[src/rtl/btb_trainer_pkg.sv]
// rtl/btb_trainer_pkg.sv - shared predictor types: instruction-type encoding and BTB training record
package btb_trainer_pkg;

  localparam logic [2:0] INS_NONE   = 3'd0;
  localparam logic [2:0] INS_BRANCH = 3'd1;
  localparam logic [2:0] INS_JUMP   = 3'd2;
  localparam logic [2:0] INS_CALL   = 3'd3;
  localparam logic [2:0] INS_RET    = 3'd4;
  localparam logic [2:0] INS_JR     = 3'd5;

  typedef struct packed {
    logic [31:0] pc;
    logic [31:0] target;
    logic [2:0]  ins_type;
  } btb_train_t;

endpackage

[src/rtl/btb_train_fifo.sv]
// rtl/btb_train_fifo.sv - training record FIFO feeding the BTB update port
// Optional same-pc merge CAM under BTB_TRAIN_MERGE_EN.
module btb_train_fifo
  import btb_trainer_pkg::*;
#(
  parameter int DEPTH = 4
) (
  input  logic       clk,
  input  logic       reset,
  input  logic       enq_valid,
  input  btb_train_t enq_data,
  input  logic       upd_ready,
  output logic       upd_valid,
  output btb_train_t head_data
);

  localparam int AW = $clog2(DEPTH);
  localparam int CW = AW + 1;

  btb_train_t     mem [DEPTH];
  logic [AW-1:0]  head;
  logic [AW-1:0]  tail;
  logic [CW-1:0]  count;
  logic           deq;
  logic           enq_acc;
  logic           merge_hit;

  assign upd_valid = (count != '0);
  assign head_data = mem[head];
  assign deq       = upd_valid & upd_ready;

`ifdef BTB_TRAIN_MERGE_EN
  logic [AW-1:0] merge_idx;
  logic [AW-1:0] idx;
  logic [AW-1:0] off;

  // An occupied entry sits within count slots of head; a head leaving this cycle cannot absorb a merge.
  always_comb begin
    merge_hit = 1'b0;
    merge_idx = '0;
    idx       = '0;
    off       = '0;
    for (int i = 0; i < DEPTH; i++) begin
      idx = AW'(i);
      off = idx - head;
      if (enq_valid && ({1'b0, off} < count) && (mem[idx].pc == enq_data.pc) &&
          !(deq && (idx == head))) begin
        merge_hit = 1'b1;
        merge_idx = idx;
      end
    end
  end
`else
  assign merge_hit = 1'b0;
`endif

  assign enq_acc = enq_valid & ~merge_hit & ((count < CW'(DEPTH)) | deq);

  always_ff @(posedge clk) begin
    if (reset) begin
      head  <= '0;
      tail  <= '0;
      count <= '0;
    end else begin
      if (deq)     head <= head + 1'b1;
      if (enq_acc) tail <= tail + 1'b1;
      count <= count + CW'(enq_acc) - CW'(deq);
    end
  end

  always_ff @(posedge clk) begin
    if (enq_acc) begin
      mem[tail] <= enq_data;
    end
`ifdef BTB_TRAIN_MERGE_EN
    else if (merge_hit) begin
      mem[merge_idx].target   <= enq_data.target;
      mem[merge_idx].ins_type <= enq_data.ins_type;
    end
`endif
  end

endmodule

[src/rtl/btb_trainer.sv]
// rtl/btb_trainer.sv - EX branch resolution: mispredict detect, registered redirect, BTB training queue
// BTB_TRAIN_MERGE_EN enables same-pc merging in the training FIFO.
module btb_trainer
  import btb_trainer_pkg::*;
#(
  parameter int DEPTH = 4
) (
  input  logic        clk,
  input  logic        reset,
  input  logic        flush,
  input  logic        br_valid_0,
  input  logic [31:0] br_pc_0,
  input  logic [2:0]  br_type_0,
  input  logic        pred_taken_0,
  input  logic [31:0] pred_target_0,
  input  logic        act_taken_0,
  input  logic [31:0] act_target_0,
  input  logic        br_valid_1,
  input  logic [31:0] br_pc_1,
  input  logic [2:0]  br_type_1,
  input  logic        pred_taken_1,
  input  logic [31:0] pred_target_1,
  input  logic        act_taken_1,
  input  logic [31:0] act_target_1,
  output logic        redirect_valid,
  output logic [31:0] redirect_pc,
  output logic        upd_valid,
  input  logic        upd_ready,
  output logic [31:0] upd_pc,
  output logic [31:0] upd_target,
  output logic [2:0]  upd_type
);

  logic        mp_0;
  logic        mp_1;
  logic        sel_valid;
  logic        sel_taken;
  logic [31:0] sel_pc;
  logic [31:0] sel_target;
  logic [2:0]  sel_type;
  logic [31:0] redirect_next;
  btb_train_t  enq_data;
  btb_train_t  head_data;

  assign mp_0 = br_valid_0 & ~flush &
                ((pred_taken_0 != act_taken_0) | (act_taken_0 & (pred_target_0 != act_target_0)));
  // A slot-0 mispredict makes slot 1 wrong-path.
  assign mp_1 = ~mp_0 & br_valid_1 & ~flush &
                ((pred_taken_1 != act_taken_1) | (act_taken_1 & (pred_target_1 != act_target_1)));

  always_comb begin
    sel_taken  = act_taken_0;
    sel_pc     = br_pc_0;
    sel_target = act_target_0;
    sel_type   = br_type_0;
    if (!mp_0) begin
      sel_taken  = act_taken_1;
      sel_pc     = br_pc_1;
      sel_target = act_target_1;
      sel_type   = br_type_1;
    end
  end

  assign sel_valid     = mp_0 | mp_1;
  assign redirect_next = sel_taken ? sel_target : (sel_pc + 32'd4);
  assign enq_data      = '{pc: sel_pc, target: sel_target, ins_type: sel_type};

  always_ff @(posedge clk) begin
    if (reset) begin
      redirect_valid <= 1'b0;
      redirect_pc    <= '0;
    end else begin
      redirect_valid <= sel_valid;
      if (sel_valid) redirect_pc <= redirect_next;
    end
  end

  btb_train_fifo #(.DEPTH(DEPTH)) u_fifo (
    .clk       (clk),
    .reset     (reset),
    .enq_valid (sel_valid & sel_taken),
    .enq_data  (enq_data),
    .upd_ready (upd_ready),
    .upd_valid (upd_valid),
    .head_data (head_data)
  );

  assign upd_pc     = head_data.pc;
  assign upd_target = head_data.target;
  assign upd_type   = head_data.ins_type;

endmodule

[config.mk]
export PLATFORM = asap7
export DESIGN_NAME = btb_trainer
export DESIGN_NICKNAME = d
export VERILOG_FILES = /design/src/rtl/btb_trainer_pkg.sv /design/src/rtl/btb_train_fifo.sv /design/src/rtl/btb_trainer.sv
export SDC_FILE = /design/constraint.sdc
export NUM_CORES = 1
export LEC_CHECK = 0
export BUFFER_PORTS_ARGS = -buffer_cell BUFx4_ASAP7_75t_R
export CELL_PAD_IN_SITES_DETAIL_PLACEMENT = 1
export CELL_PAD_IN_SITES_GLOBAL_PLACEMENT = 2
export CORE_MARGIN = 1.2
export CORE_UTILIZATION = 33
export CORNER = TC
export DETAILED_ROUTE_END_ITERATION = 12
export GPL_ROUTABILITY_DRIVEN = 0
export PLACE_DENSITY_LB_ADDON = 0.1
export SYNTH_ARGS = -nofsm -noshare
export SYNTH_HDL_FRONTEND = slang
export SYNTH_SLANG_ARGS = --single-unit
export TNS_END_PERCENT = 20
[constraint.sdc]
# times in ps, capacitances in fF
create_clock -name clk -period 515 [get_ports clk]
set_input_delay 103 -clock clk [delete_from_list [all_inputs] [get_ports clk]]
set_output_delay 103 -clock clk [all_outputs]
set_load 0.5 [all_outputs]
==> flow_summary.json <==
{
  "min_path_type": "in2reg",
  "post-cts-setup-buffer-count": 0,
  "cts-resized-gates": 0,
  "maxCapViolCount": 0,
  "die-area_um2": 882,
  "crit_type": "reg2out",
  "route.m3.wl_um": 3940,
  "power_mw": 3.03,
  "grt_pass1_vias": 18600,
  "powerDensity_nw_per_um2": 10000,
  "seq_area_frac_synth_pct": 36.8,
  "ys_seq_elements": 310,
  "status": "completed",
  "cts_buffers": 20,
  "ant_nets": 0,
  "grt_pass1_wl_um": 11800,
  "io_pins": 309,
  "grt_max_degree": 71,
  "vdd_ir_drop_max_mv": 4.44,
  "rows": 100,
  "cts_tree": "built",
  "nFillCells": 4601,
  "wl_per_cell_um": 3.07,
  "port-buffer-count": 308,
  "viasPerCell": 7.44,
  "fin_crit_sh_pct": 96.5,
  "wl_m4_um": 645,
  "stdcell_area_um2": 303,
  "grtUsageTotal_pct": 10.8,
  "htreeDepth": 1,
  "yosysTopAreaCell": "DFFHQNx1",
  "required_ps": 412,
  "maxSlewViolCount": 0,
  "antennaDiodeCount": 0,
  "clock_latency_ps": 93,
  "routed.top_layer": "M5",
  "syn_inst": 2028,
  "drt_first_pass_iters": 5,
  "clk_pin_slew_ps": 17,
  "yosys_most_used_dff": "DFFHQNx1",
  "hold_ws_ps": 45.1,
  "yosys-top-cells-area": "DFFHQNx1, OA21x2, AO21x1",
  "start_kind": "flip-flop",
  "cts_sinks": 310,
  "dpl_worst_slack_ps": -67.0,
  "area_growth_pct": 23.3,
  "drive_gt1_share_pct": 45.0,
  "rsz0062_at_grt": "false",
  "drc_errors": 0,
  "synth_fp_nets": 2237,
  "die_w_um": 29.7,
  "cts_hold_buf": 0,
  "fin_skew_ps": 8.98,
  "start_util_pct": 33.5,
  "fin_crit_ps": 497,
  "placed_area_um2": 294,
  "ys_warn_count": 1,
  "timing.fmax_mhz": 2010,
  "cp_max_fo": 40,
  "relSlewSlack_pct": 28.5,
  "hold_viol": 0,
  "async_reset_ff_share_pct": 0,
  "final.setup.tns_ps": 0,
  "drtIter0Drc": 361,
  "cts-root-buf": "BUFx8",
  "finalSetupViolations": 0,
  "critical_path_arrival_ps": 394,
  "overflow": 0,
  "synthesis.area_um2": 246,
  "coreArea_um2": 735,
  "synth_cell_type_count": 38,
  "routed_wl_um": 8240,
  "avgSynthCellArea_um2": 0.121,
  "synth.top_cell.area_share_pct": 36.8,
  "leakage_nw": 298,
  "tightest_slew_ps": 229,
  "nets": 2623,
  "via_count": 19900,
  "die_h_um": 29.7,
  "wl_m2_um": 3380,
  "cts_buffer_depth": 3,
  "setup_ws_ps": 17.9,
  "endpoint_kind": "output port",
  "post-dp-hpwl_um": 6350
}
worst max-delay path, cell delays in order, from the launching register on:
cell      delay [ps]
DFFHQNx3         110
BUFx6f            49
OA211x2           52
AO21x1            28
BUFx4             29
sequential cells by signal (all words and copies together) (netlist names), named ones only:
signal / flops
redirect_pc: 32
redirect_valid: 1
u_fifo.count: 3
u_fifo.head: 2
u_fifo.mem: 268
u_fifo.tail: 2
area by class of cell:
type | instances | area, um^2 | area share [%]
multi-input cells | 1362 | 135 | 44.6
inverters | 210 | 9.21 | 3.04
clock buffers | 32 | 7.93 | 2.62
well taps | 251 | 7.32 | 2.41
flip-flops and latches | 310 | 90.5 | 29.8
clock inverters | 4 | 0.919 | 0.303
repair buffers | 510 | 52.2 | 17.2
through the flow:
stage | utilization (%) | instances
CTS | 41.3 | 2679
global route | 41.3 | 2679
detailed placement | 40.0 | 2643
global placement | 40.0 | 2643
finish | 41.3 | 2679
floorplan | - | 2028
Yosys cell counts (15+ instances only):
| master | number |
|---|---|
| DFFHQNx1 | 310 |
| AND3x1 | 29 |
| XOR2x2 | 49 |
| OA21x2 | 281 |
| BUFx2 | 122 |
| AOI21x1 | 15 |
| AND4x1 | 22 |
| OA211x2 | 102 |
| NOR2x1 | 79 |
| BUFx3 | 20 |
| INVx1 | 210 |
| AO21x1 | 300 |
| OR4x1 | 16 |
| AND2x2 | 76 |
| NAND2x1 | 293 |
power breakdown:
group	total (mW)	internal, mW	switching (mW)
combinational	1.28	0.799	0.486
sequential	1.15	1.03	0.114
clock	0.601	0.325	0.277
final timing paths:
check / start / to / slack [ps] / depth (start not counted)
worst min register to register: u_fifo.mem[0][61]$_DFFE_PP_ / u_fifo.mem[0][61]$_DFFE_PP_ / 53 / 1
worst max-delay path: flip-flop / upd_target[25] / 18 / 4
worst max register to register: u_fifo.tail[1]$_SDFFE_PP0P_ / u_fifo.mem[3][15]$_DFFE_PP_ / 213 / 6
worst min-delay path: reset / redirect_pc[31]$_SDFFE_PP0P_ / 45 / 2
cells by family (layout without fill, tap and decap cells):
group           count (synthesis)  after routing  share of synthesized area [%]
buf+inv                       356            756                           8.29
xor+xnor                       64             64                           4.18
compound gates                739            739                           30.3
flops                         310            310                           36.8
fa+ha+maj                       2              2                          0.136
simple gates                  557            557                           20.3
layout by cell type, fill, tap and decap left out, types with 4 or more instances in the layout:
cell        n
OAI22x1     8
OAI21x1     4
BUFx16f    17
BUFx4f      5
NOR2x1     79
OR4x1      16
DFFHQNx1  307
AO221x1     6
AO22x1     10
BUFx3     156
BUFx4     308
AO21x1    298
AND2x2     76
AOI21x1    15
INVx1     208
NAND2x1   293
OR3x1      14
BUFx6f     43
XNOR2x2    14
AND5x1     13
XOR2x2     49
BUFx2       4
AND4x1     22
OA21x2    281
AND3x1     29
OR2x2       8
OA211x2   102
layer usage:
metal	vias to the layer above	GRT usage, %
M1	7572	-
M2	11200	24.7
M3	913	22.3
M4	216	3.21
M5	0	2.29
M6	0	0
M7	-	0
No activity file was read; power rests on OpenSTA's default activity.
